File: src/rtl/spi_slave_if.sv
// spi_slave_if: SPI pins plus the parallel TX/RX word handshake of spi_slave.
interface spi_slave_if #(parameter int N = 8);
    logic         sck_i;
    logic         cs_n_i;
    logic         mosi_i;
    logic         miso_o;
    logic [N-1:0] txData_i;
    logic         txLoad_i;
    logic [N-1:0] rxData_o;
    logic         rxValid_o;
    logic         busy_o;
    logic         frameErr_o;
    modport slave (
        input  sck_i, cs_n_i, mosi_i, txData_i, txLoad_i,
        output miso_o, rxData_o, rxValid_o, busy_o, frameErr_o
    );
    modport master (
        output sck_i, cs_n_i, mosi_i, txData_i, txLoad_i,
        input  miso_o, rxData_o, rxValid_o, busy_o, frameErr_o
    );
endinterface

File: src/rtl/spi_slave.sv
// spi_slave: oversampled SPI slave (idle-high sck, sample on rise, shift on fall).
// Pins are synchronized to clk_c; words are N bits, MSB first, back-to-back capable.
module spi_slave #(
    parameter int N = 8
) (
    input logic       clk_c,
    input logic       reset_r,
    spi_slave_if.slave spi
);
    localparam int CW = $clog2(N);
    localparam logic [CW-1:0] LAST = CW'(N - 1);

    typedef enum logic {IDLE, ACTIVE} state_e;

    state_e          state_q;
    logic [2:0]      sck_q, cs_q, vld_q;
    logic [1:0]      mosi_q;
    logic            sck_rise_q, sck_fall_q, cs_fall_q, cs_rise_q;
    logic [CW-1:0]   bit_cnt_q;
    logic [N-1:0]    tx_buf_q, tx_shift_q, rx_shift_q, rx_data_q;
    logic            rx_valid_q, miso_q, frame_err_q;

    assign spi.miso_o     = miso_q;
    assign spi.rxData_o   = rx_data_q;
    assign spi.rxValid_o  = rx_valid_q;
    assign spi.busy_o     = state_q == ACTIVE;
    assign spi.frameErr_o = frame_err_q;

    always_ff @(posedge clk_c) begin
        if (reset_r) begin
            sck_q       <= '1;
            cs_q        <= '1;
            mosi_q      <= '0;
            vld_q       <= '0;
            sck_rise_q  <= 1'b0;
            sck_fall_q  <= 1'b0;
            cs_fall_q   <= 1'b0;
            cs_rise_q   <= 1'b0;
            state_q     <= IDLE;
            bit_cnt_q   <= '0;
            tx_buf_q    <= '0;
            tx_shift_q  <= '0;
            rx_shift_q  <= '0;
            rx_data_q   <= '0;
            rx_valid_q  <= 1'b0;
            miso_q      <= 1'b0;
            frame_err_q <= 1'b0;
        end else begin
            sck_q       <= {sck_q[1:0], spi.sck_i};
            cs_q        <= {cs_q[1:0], spi.cs_n_i};
            mosi_q      <= {mosi_q[0], spi.mosi_i};
            // vld_q masks the reset-forced 1s so a cs_n held low across reset is not a fall
            vld_q       <= {vld_q[1:0], 1'b1};
            sck_rise_q  <= sck_q[1] & ~sck_q[2];
            sck_fall_q  <= ~sck_q[1] & sck_q[2];
            cs_fall_q   <= ~cs_q[1] & cs_q[2] & vld_q[2];
            cs_rise_q   <= cs_q[1] & ~cs_q[2];
            rx_valid_q  <= 1'b0;
            frame_err_q <= 1'b0;
            if (spi.txLoad_i)
                tx_buf_q <= spi.txData_i;
            if (state_q == IDLE) begin
                miso_q <= 1'b0;
                if (cs_fall_q) begin
                    state_q    <= ACTIVE;
                    bit_cnt_q  <= '0;
                    tx_shift_q <= tx_buf_q;
                    miso_q     <= tx_buf_q[N-1];
                end
            end else if (cs_rise_q) begin
                state_q     <= IDLE;
                miso_q      <= 1'b0;
                frame_err_q <= bit_cnt_q != '0;
            end else begin
                if (sck_rise_q) begin
                    rx_shift_q <= {rx_shift_q[N-2:0], mosi_q[1]};
                    bit_cnt_q  <= bit_cnt_q == LAST ? '0 : bit_cnt_q + 1'b1;
                    if (bit_cnt_q == LAST) begin
                        rx_data_q  <= {rx_shift_q[N-2:0], mosi_q[1]};
                        rx_valid_q <= 1'b1;
                    end
                end
                // miso_q follows the new txShift MSB so it never lags the shifter
                if (sck_fall_q) begin
                    tx_shift_q <= bit_cnt_q == '0 ? tx_buf_q : {tx_shift_q[N-2:0], 1'b0};
                    miso_q     <= bit_cnt_q == '0 ? tx_buf_q[N-1] : tx_shift_q[N-2];
                end
            end
        end
    end
endmodule

File: src/flat_wrapper.sv
// flat-port wrapper written by rule: the top's interface ports become plain ports
module spi_slave_flat 
#(
    parameter int N = 8
)
  (clk_c, reset_r, spi_sck_i, spi_cs_n_i, spi_mosi_i, spi_txData_i, spi_txLoad_i, spi_miso_o, spi_rxData_o, spi_rxValid_o, spi_busy_o, spi_frameErr_o);
  spi_slave_if #(.N(N)) spi_i ();
  input logic clk_c;
  input logic reset_r;
  input wire logic [$bits(spi_i.sck_i)-1:0] spi_sck_i;
  input wire logic [$bits(spi_i.cs_n_i)-1:0] spi_cs_n_i;
  input wire logic [$bits(spi_i.mosi_i)-1:0] spi_mosi_i;
  input wire logic [$bits(spi_i.txData_i)-1:0] spi_txData_i;
  input wire logic [$bits(spi_i.txLoad_i)-1:0] spi_txLoad_i;
  output wire logic [$bits(spi_i.miso_o)-1:0] spi_miso_o;
  output wire logic [$bits(spi_i.rxData_o)-1:0] spi_rxData_o;
  output wire logic [$bits(spi_i.rxValid_o)-1:0] spi_rxValid_o;
  output wire logic [$bits(spi_i.busy_o)-1:0] spi_busy_o;
  output wire logic [$bits(spi_i.frameErr_o)-1:0] spi_frameErr_o;
  assign spi_i.sck_i = spi_sck_i;
  assign spi_i.cs_n_i = spi_cs_n_i;
  assign spi_i.mosi_i = spi_mosi_i;
  assign spi_i.txData_i = spi_txData_i;
  assign spi_i.txLoad_i = spi_txLoad_i;
  assign spi_miso_o = spi_i.miso_o;
  assign spi_rxData_o = spi_i.rxData_o;
  assign spi_rxValid_o = spi_i.rxValid_o;
  assign spi_busy_o = spi_i.busy_o;
  assign spi_frameErr_o = spi_i.frameErr_o;
  spi_slave #(.N(N)) u_core (.clk_c(clk_c), .reset_r(reset_r), .spi(spi_i));
endmodule
File: config.mk
export PLATFORM = asap7
export DESIGN_NAME = spi_slave_flat
export DESIGN_NICKNAME = d
export VERILOG_FILES = /design/src/rtl/spi_slave_if.sv /design/src/rtl/spi_slave.sv /design/src/flat_wrapper.sv
export SDC_FILE = /design/constraint.sdc
export NUM_CORES = 1
export LEC_CHECK = 0
export BUFFER_PORTS_ARGS = -buffer_cell BUFx2_ASAP7_75t_R
export CORE_MARGIN = 2
export CORE_UTILIZATION = 30
export CORNER = TC
export CTS_CLUSTER_SIZE = 28
export DETAILED_ROUTE_END_ITERATION = 16
export REMOVE_ABC_BUFFERS = 1
export SLEW_MARGIN = 20
export SYNTH_ARGS = -nofsm -noshare
export SYNTH_HDL_FRONTEND = slang
export SYNTH_SLANG_ARGS = --single-unit
File: constraint.sdc
# times in ps, capacitances in fF
create_clock -name clk_c -period 270 [get_ports clk_c]
set_input_delay 54 -clock clk_c [delete_from_list [all_inputs] [get_ports clk_c]]
set_output_delay 54 -clock clk_c [all_outputs]
set_load 10 [all_outputs]
==> results.toml, run 1 <==
[status]
outcome = "completed"

[synthesis]
synth_xor_area_share_pct = 0
synthSimpleGateAreaFrac_pct = 21.04
synth-seq-area-share_pct = 52.34
ys_seq_elements = 52
netlist_area_um2 = 28.97
syn_inst = 212
synthDistinctLibCells = 23
synth_comb_area_leader = "simple AND/OR/NAND/NOR gates"
syn_avg_cell_area_um2 = 0.1367
synth_adder_area_share_pct = 0
synth_compound_area_share_pct = 16.91
yosysWarnings = 1

[layout]
final_cells = 312
final_layout_size_suffix_gt1_share_pct = 30.99
n_antenna_cell = 0
mostFrequentLayoutCells = "52 x DFFHQNx1, 38 x INVx1, 36 x NAND2x1"
fin_nets = 255
area_delta_synth_final_pct = 14.14
final_common_cell = "DFFHQNx1"
nFillCells = 457
utilization_pct = 35.80

[detailed_routing]
routed_wl_um = 439
initialDrtViolationCount = 59
vias = 1665
routedWlPerCell_um = 1.407
ant_nets = 0
drcViolationCount = 0
firstDrtPassIters = 3
viasPerCell = 5.337

[timing]
timing.fmax_mhz = 3969
post-route-period-util_pct = 93.31
hold_slack_ps = 5.589
period_minus_slack_ps = 251.9
skew_ps = 7.383
setup_tns_ps = 0
hold_viol = 0
final-setup-viol-count = 0
final_max_slew_viol_count = 0
tightest_slew_ps = 129.5
grt_setup_unrepaired = "no"
relSlewSlack_pct = 59.52

[critical_path]
path_cells = "INVx2 > BUFx2"
path_max_fanout = 6
start_kind = "flip-flop"
critical_path_arrival_ps = 198
r2r_slack_ps = 30
r2r_cells = 5
timing.rr.end = "u_core.spi.rxData_o[1]"
crit_required_ps = 216
crit_family = "flip-flops"
end_kind = "output port"
cp_slowest_stage_delay_ps = 70
critPathBufInv = 2
slowest_stage = "DFFHQNx1"
critPathLaunch = "u_core.spi.busy_o"
reg2reg_from = "u_core.bit_cnt_q[1]"
critical_path_class = "flip-flop to output port"
cp.depth = 2
crit_end = "spi_busy_o"

[place]
place_congestion = 0.5164
dp.cells = 303
dp_hpwl_um = 334.4
portBuffers = 25

[floorplan]
die_area_um2 = 191.2
initial_core_util_pct = 31.37
die_w_um = 13.83
num_rows = 35
die_h_um = 13.83
core_area_um2 = 92.36
io_pins = 26

[cts]
cts_buffers = 5
clock_latency_ps = 59
clock_sinks = 52
htreeDepth = 2
cts_tree = "done"
clockBufferDepth = 2
cts_root_buf = "BUFx2"
cts.reportedPaths.clkPinSlew_ps = 51

[power]
finalPower_uw = 352.8
powerDensity_mw_per_mm2 = 10670
p_leak_nw = 29.11
ir_drop_mv = 2.245

[grt]
grt_pass1_vias = 1590
grt_max_degree = 18
grt_usage_pct = 2.918
grt_overflow_total = 0
grt_pass1_wl_um = 731

[min_path]
worstHoldPathType = "primary input to flip-flop"

[run]
cap_violations = 0
## cells in the mapped netlist
master	instances	area, um2
BUFx12f	1	0.2624
AO32x1	7	0.8165
AND2x2	2	0.1750
AOI21x1	1	0.1166
INVx2	1	0.05832
INVx1	38	1.662
AOI211x1	2	0.3499
OAI22x1	2	0.2916
AND5x1	1	0.1166
OR2x2	4	0.3499
NOR2x1	8	0.6998
DFFHQNx1	52	15.16
OA211x2	25	2.916
BUFx6f	1	0.1458
AND3x1	5	0.4374
OA21x2	2	0.2041
OAI21x1	1	0.1166
OR3x1	11	0.9623
AO21x1	1	0.08748
BUFx2	7	0.5103
NAND2x1	36	3.149
BUFx3	2	0.1750
OR4x1	2	0.2041
## logic make-up (layout without fill, tap and decap cells)
| group | count (synthesis) | after routing |
|---|---|---|
| buf+inv | 50 | 80 |
| flops | 52 | 52 |
| compound gates | 41 | 41 |
| simple gates | 69 | 69 |
## where the power goes
group | switching, mW | leakage (nW) | internal (mW) | total [mW]
logic | 0.00896 | 17.0 | 0.00920 | 0.0182
registers | 0.00339 | 11.5 | 0.230 | 0.233
clock network | 0.0743 | 0.639 | 0.0270 | 0.101
## metrics by stage
stage	instance area, um2	setup slack (ps)
finish	33.07	18.06
global route	33.07	5.119
CTS	32.98	10.04
detailed placement	32.35	35.07
global placement	32.35	38.32
floorplan	27.88	-24.14
## registers in the layout (all words and copies together) (netlist names)
register,cells
u_core.spi.frameErr_o,1
u_core.spi.miso_o,1
u_core.vld_q,3
u_core.tx_buf_q,8
u_core.spi.rxValid_o,1
u_core.bit_cnt_q,3
u_core.sck_fall_q,1
u_core.sck_rise_q,1
u_core.cs_q,3
u_core.cs_fall_q,1
u_core.spi.busy_o,1
u_core.spi.rxData_o,8
u_core.mosi_q,2
u_core.tx_shift_q,7
u_core.cs_rise_q,1
u_core.rx_shift_q,7
u_core.sck_q,3
## metal layers
layer  part of all wire (%)  up-vias  GRT usage, %  wire length (um)
M7                        0        -             0                 0
M6                        0        0             0                 0
M5                      6.8        0         1.900                30
M4                      5.0       20         1.081                22
M3                       44       43         5.150               194
M2                       44      852         6.283               191
M1                        -      750             -                 -
## final cells by class
class / instances / area (um2) / share of cell area, %
Sequential cell: 52 / 15.16 / 45.86
Multi-Input combinational cell: 110 / 10.99 / 33.25
Timing Repair Buffer: 33 / 2.522 / 7.628
Tap cell: 70 / 2.041 / 6.173
Inverter: 39 / 1.720 / 5.203
Clock buffer: 6 / 0.4374 / 1.323
Clock inverter: 2 / 0.1895 / 0.5732
## worst reg2reg max path, stage delays in order (launching register included)
cell      delay (ps)
DFFHQNx1          74
OR3x1             35
OR4x1             38
BUFx3             34
NAND2x1           23
OA211x2           28
## what timing repair did
action / in CTS / in global routing
gates resized for setup: 0 / 0
hold buffers: 0 / 0
setup buffers: 0 / 1
setup endpoints to repair: 0 / 1
## worst min path at each step
stage / startpoint / endpoint / slack (ps) / cells after the start
CTS: spi_mosi_i / u_core.mosi_q[0] / 3 / 2
global placement: u_core.sck_q[0] / u_core.sck_q[1] / 46 / 1
detailed placement: u_core.cs_q[0] / u_core.cs_q[1] / 46 / 1
global route: spi_mosi_i / u_core.mosi_q[0] / 0.2 / 2
floorplan: u_core.cs_q[0] / u_core.cs_q[1] / 46 / 1
finish: spi_mosi_i / u_core.mosi_q[0] / 6 / 2
Power figures use the tool's default switching activity.
==> inputs of run 2 (changes only) <==
--- a/config.mk
+++ b/config.mk
@@ -9,6 +9,7 @@
 export CORE_MARGIN = 2
 export CORE_UTILIZATION = 30
 export CORNER = TC
+export CTS_BUF_LIST = BUFx16f_ASAP7_75t_R
 export CTS_CLUSTER_SIZE = 28
 export DETAILED_ROUTE_END_ITERATION = 16
 export REMOVE_ABC_BUFFERS = 1
==> results.toml, run 2 (same netlist as run 1, synthesis figures left out) <==
[power]
p_sw_uw = 100.3
ir_drop_mv = 4.785
internal_power_uw = 376.8
power_frac_comb_pct = 3.8
finalPower_uw = 477.1
swShare_pct = 21.03
powerDensity_mw_per_mm2 = 13960
pwr-share-clk_pct = 46.3
p_seq_share_pct = 49.9
p_leak_nw = 31.08

[floorplan]
die_w_um = 13.83
die_h_um = 13.83
die_area_um2 = 191.2
core_area_um2 = 92.36
initial_core_util_pct = 31.37
num_rows = 35
io_pins = 26

[timing]
post-route-period-util_pct = 86.86
tightest_slew_ps = 128.0
period_minus_slack_ps = 234.5
fin_ws_ps = 35.47
grt_setup_unrepaired = "no"
relSlewSlack_pct = 60.00
skew_ps = 2.873
final_max_slew_viol_count = 0
final-setup-viol-count = 0
timing.fmax_mhz = 4264
hold_viol = 0
hold_slack_ps = 31.76

[grt]
grtUsagem4_pct = 1.204
grt_max_degree = 18
grt_overflow_total = 0
grt_pass1_wl_um = 733
grt_pass1_vias = 1587
gr-usage-m2_pct = 6.337
grt_usage_pct = 2.946
busiest_layer = "M2"
use_m3_pct = 5.088

[cts]
cts_tree = "done"
cts_root_buf = "BUFx16f"
clock_latency_ps = 42
cts_buffers = 5
clockBufferDepth = 2
postCtsSetupRepairBufs = 0
clock_sinks = 52
ctsResizeCount = 0
htreeDepth = 2
cts_hold_buf = 0
cts.reportedPaths.clkPinSlew_ps = 13

[critical_path]
critical_path_arrival_ps = 264
crit_required_ps = 299
path_max_fanout = 17
start_kind = "flip-flop"
end_kind = "flip-flop"
critical_path_class = "flip-flop to flip-flop"

[layout]
n_antenna_cell = 0
final_common_cell = "DFFHQNx1"
final_layout_size_suffix_gt1_share_pct = 30.29
fin_nets = 254
area_delta_synth_final_pct = 18.02
mostFrequentLayoutCells = "52 x DFFHQNx1, 39 x INVx1, 36 x NAND2x1"
final_cells = 311

[detailed_routing]
routed_wl_um = 440
viasPerCell = 5.392
firstDrtPassIters = 3
vias = 1677
drcViolationCount = 0
initialDrtViolationCount = 92
routedWlPerCell_um = 1.415
ant_nets = 0

[status]
outcome = "completed"

[place]
dp_hpwl_um = 334.4
post-place-ws_ps = 35.07
place_congestion = 0.5164
dp.cells = 303
portBuffers = 25

[run]
cap_violations = 0

[min_path]
worstHoldPathType = "primary input to flip-flop"
[run 2: critical path, stage by stage (launching register included)]
cell and delay, ps:
DFFHQNx1 64, OR3x1 35, OR4x1 38, BUFx3 34, NAND2x1 18, OA211x2 28
[run 2: worst paths after layout]
kind	startpoint	end	slack, ps	depth (start not counted)
worst max register to register	u_core.bit_cnt_q[1]	u_core.spi.rxData_o[1]	35	5
worst min-delay path	spi_mosi_i	u_core.mosi_q[0]	32	2
worst max-delay path	u_core.bit_cnt_q[1]	u_core.spi.rxData_o[1]	35	5
worst min register to register	u_core.cs_q[0]	u_core.cs_q[1]	46	1
[run 2: metrics by stage]
stage | setup TNS (ps) | utilization (%) | cell area (um2)
6_report | 0 | 37.02 | 34.19
5_1_grt | 0 | 37.02 | 34.19
4_1_cts | 0 | 37.02 | 34.19
3_5_place_dp | 0 | 35.03 | 32.35
3_3_place_gp | 0 | 35.03 | 32.35
2_1_floorplan | -27.30 | - | 27.88
[run 2: power by group through the flow]
stage / Sequential (mW) / Clock (mW) / Combinational (mW)
floorplan: 0.244 / 0 / 0.0115
global placement: 0.244 / 0 / 0.0180
detailed placement: 0.244 / 0 / 0.0182
CTS: 0.238 / 0.225 / 0.0183
global route: 0.238 / 0.231 / 0.0193
finish: 0.238 / 0.221 / 0.0182
[run 2: per-layer routing]
layer | routed length [um] | up-vias
M6 | 0 | 0
M4 | 22 | 20
M2 | 194 | 858
M1 | - | 748
M7 | 0 | -
M5 | 31 | 0
M3 | 192 | 51
[run 2: final cells by class]
class                      instances  area [um2]
multi-input combinational        110       10.99
fill                             450       58.17
sequential                        52       15.16
clock inverter                     3      0.2333
timing repair buffer              32       2.435
inverter                          39       1.720
clock buffer                       5       1.604
tap                               70       2.041
==> inputs of run 3 (changes only) <==
--- a/config.mk
+++ b/config.mk
@@ -7,11 +7,12 @@
 export LEC_CHECK = 0
 export BUFFER_PORTS_ARGS = -buffer_cell BUFx2_ASAP7_75t_R
 export CORE_MARGIN = 2
-export CORE_UTILIZATION = 30
+export CORE_UTILIZATION = 46
 export CORNER = TC
 export CTS_BUF_LIST = BUFx16f_ASAP7_75t_R
 export CTS_CLUSTER_SIZE = 28
 export DETAILED_ROUTE_END_ITERATION = 16
+export PLACE_DENSITY = 0.67
 export REMOVE_ABC_BUFFERS = 1
 export SLEW_MARGIN = 20
 export SYNTH_ARGS = -nofsm -noshare
==> results.toml, run 3 (same netlist as run 1, synthesis figures left out) <==
[detailed_routing]
routed_wl_um = 422
routedWlPerCell_um = 1.416
vias = 1733
viasPerCell = 5.815
ant_nets = 0
firstDrtPassIters = 5
drcViolationCount = 0
initialDrtViolationCount = 80

[layout]
mostFrequentLayoutCells = "52 x DFFHQNx1, 39 x INVx1, 36 x NAND2x1"
fin_nets = 255
final_layout_size_suffix_gt1_share_pct = 30.58
n_antenna_cell = 0
final_common_cell = "DFFHQNx1"
area_delta_synth_final_pct = 16.91
final_cells = 298

[power]
swShare_pct = 20.25
internal_power_uw = 375.3
powerDensity_mw_per_mm2 = 13890
p_leak_nw = 31.29
p_sw_uw = 95.27
finalPower_uw = 470.6
p_seq_share_pct = 50.6
pwr-share-clk_pct = 45.5
ir_drop_mv = 4.027
power_frac_comb_pct = 3.9

[cts]
cts_buffers = 5
htreeDepth = 2
postCtsSetupRepairBufs = 0
ctsResizeCount = 0
cts_hold_buf = 0
clock_sinks = 52
clock_latency_ps = 41
cts_tree = "done"
cts.reportedPaths.clkPinSlew_ps = 12
clockBufferDepth = 2
cts_root_buf = "BUFx16f"

[timing]
hold_viol = 0
relSlewSlack_pct = 61.02
fin_ws_ps = 36.23
final_max_slew_viol_count = 0
skew_ps = 2.386
post-route-period-util_pct = 86.58
timing.fmax_mhz = 4278
tightest_slew_ps = 124.7
period_minus_slack_ps = 233.8
grt_setup_unrepaired = "no"
final-setup-viol-count = 0

[floorplan]
io_pins = 26
die_area_um2 = 142.4
core_area_um2 = 59.19
die_h_um = 11.94
die_w_um = 11.94
num_rows = 28
initial_core_util_pct = 48.94

[critical_path]
crit_family = "buffers and inverters"
critical_path_arrival_ps = 180
cp.depth = 2
end_kind = "output port"
slowest_stage = "DFFHQNx1"
path_cells = "INVx2 > BUFx2"
crit_required_ps = 216
r2r_cells = 5
critPathBufInv = 2
critical_path_class = "flip-flop to output port"
start_kind = "flip-flop"
path_max_fanout = 6
cp_slowest_stage_delay_ps = 68

[place]
place_congestion = 0.5285
portBuffers = 25
post-place-ws_ps = 39.63
dp.cells = 290
dp_hpwl_um = 318.6

[grt]
grt_max_degree = 17
grt_overflow_total = 0
grt_pass1_vias = 1555
grt_usage_pct = 3.880
grt_pass1_wl_um = 702

[status]
outcome = "completed"

[min_path]
worstHoldPathType = "primary input to flip-flop"
holdPathStages = 2

[run]
cap_violations = 0
==> run 3: changes by cell type in the layout (fill, tap and decap cells not counted) <==
cell,before,now
BUFx6f,0,1
INVx2,1,2
INVx6,1,0
==> run 3: power groups by stage <==
stage / sequential (mW) / combinational [mW] / clock (mW)
final: 0.238 / 0.0182 / 0.214
after global routing: 0.238 / 0.0195 / 0.224
after CTS: 0.238 / 0.0184 / 0.216
after detailed placement: 0.244 / 0.0184 / 0
after global placement: 0.244 / 0.0183 / 0
after floorplan: 0.244 / 0.0115 / 0
==> run 3: area by class of cell <==
| class | count | area, um2 |
|---|---|---|
| Fill cell | 303 | 25.33 |
| Inverter | 39 | 1.720 |
| Sequential cell | 52 | 15.16 |
| Clock buffer | 5 | 1.604 |
| Tap cell | 56 | 1.633 |
| Timing Repair Buffer | 33 | 2.581 |
| Clock inverter | 3 | 0.1750 |
| Multi-Input combinational cell | 110 | 10.99 |
==> run 3: path summary, 6_finish.rpt <==
check	startpoint	to	slack (ps)
worst max register to register	u_core.bit_cnt_q[0]	u_core.tx_shift_q[5]	38
worst min register to register	u_core.sck_q[0]	u_core.sck_q[1]	45
worst max-delay path	u_core.spi.busy_o	spi_busy_o	36
worst min-delay path	spi_mosi_i	u_core.mosi_q[0]	33
==> run 3: per-layer routing <==
layer	global-route usage [%]	share of wire, %	vias to the layer above	wire length, um
M7	0	0	-	0
M6	0	0	0	0
M5	1.438	2.8	0	12
M4	2.571	11	15	48
M3	6.957	45	74	189
M2	8.151	41	894	172
M1	-	-	750	-
==> run 3: per-stage QoR <==
step	utilization (%)	cell area (um2)	hold WS (ps)	TNS, ps
2_1_floorplan	-	27.88	45.68	-27.30
3_3_place_gp	54.21	32.09	45.83	0
3_5_place_dp	54.21	32.09	45.95	0
4_1_cts	57.22	33.87	31.95	0
5_1_grt	57.22	33.87	31.22	0
6_report	57.22	33.87	33.37	0
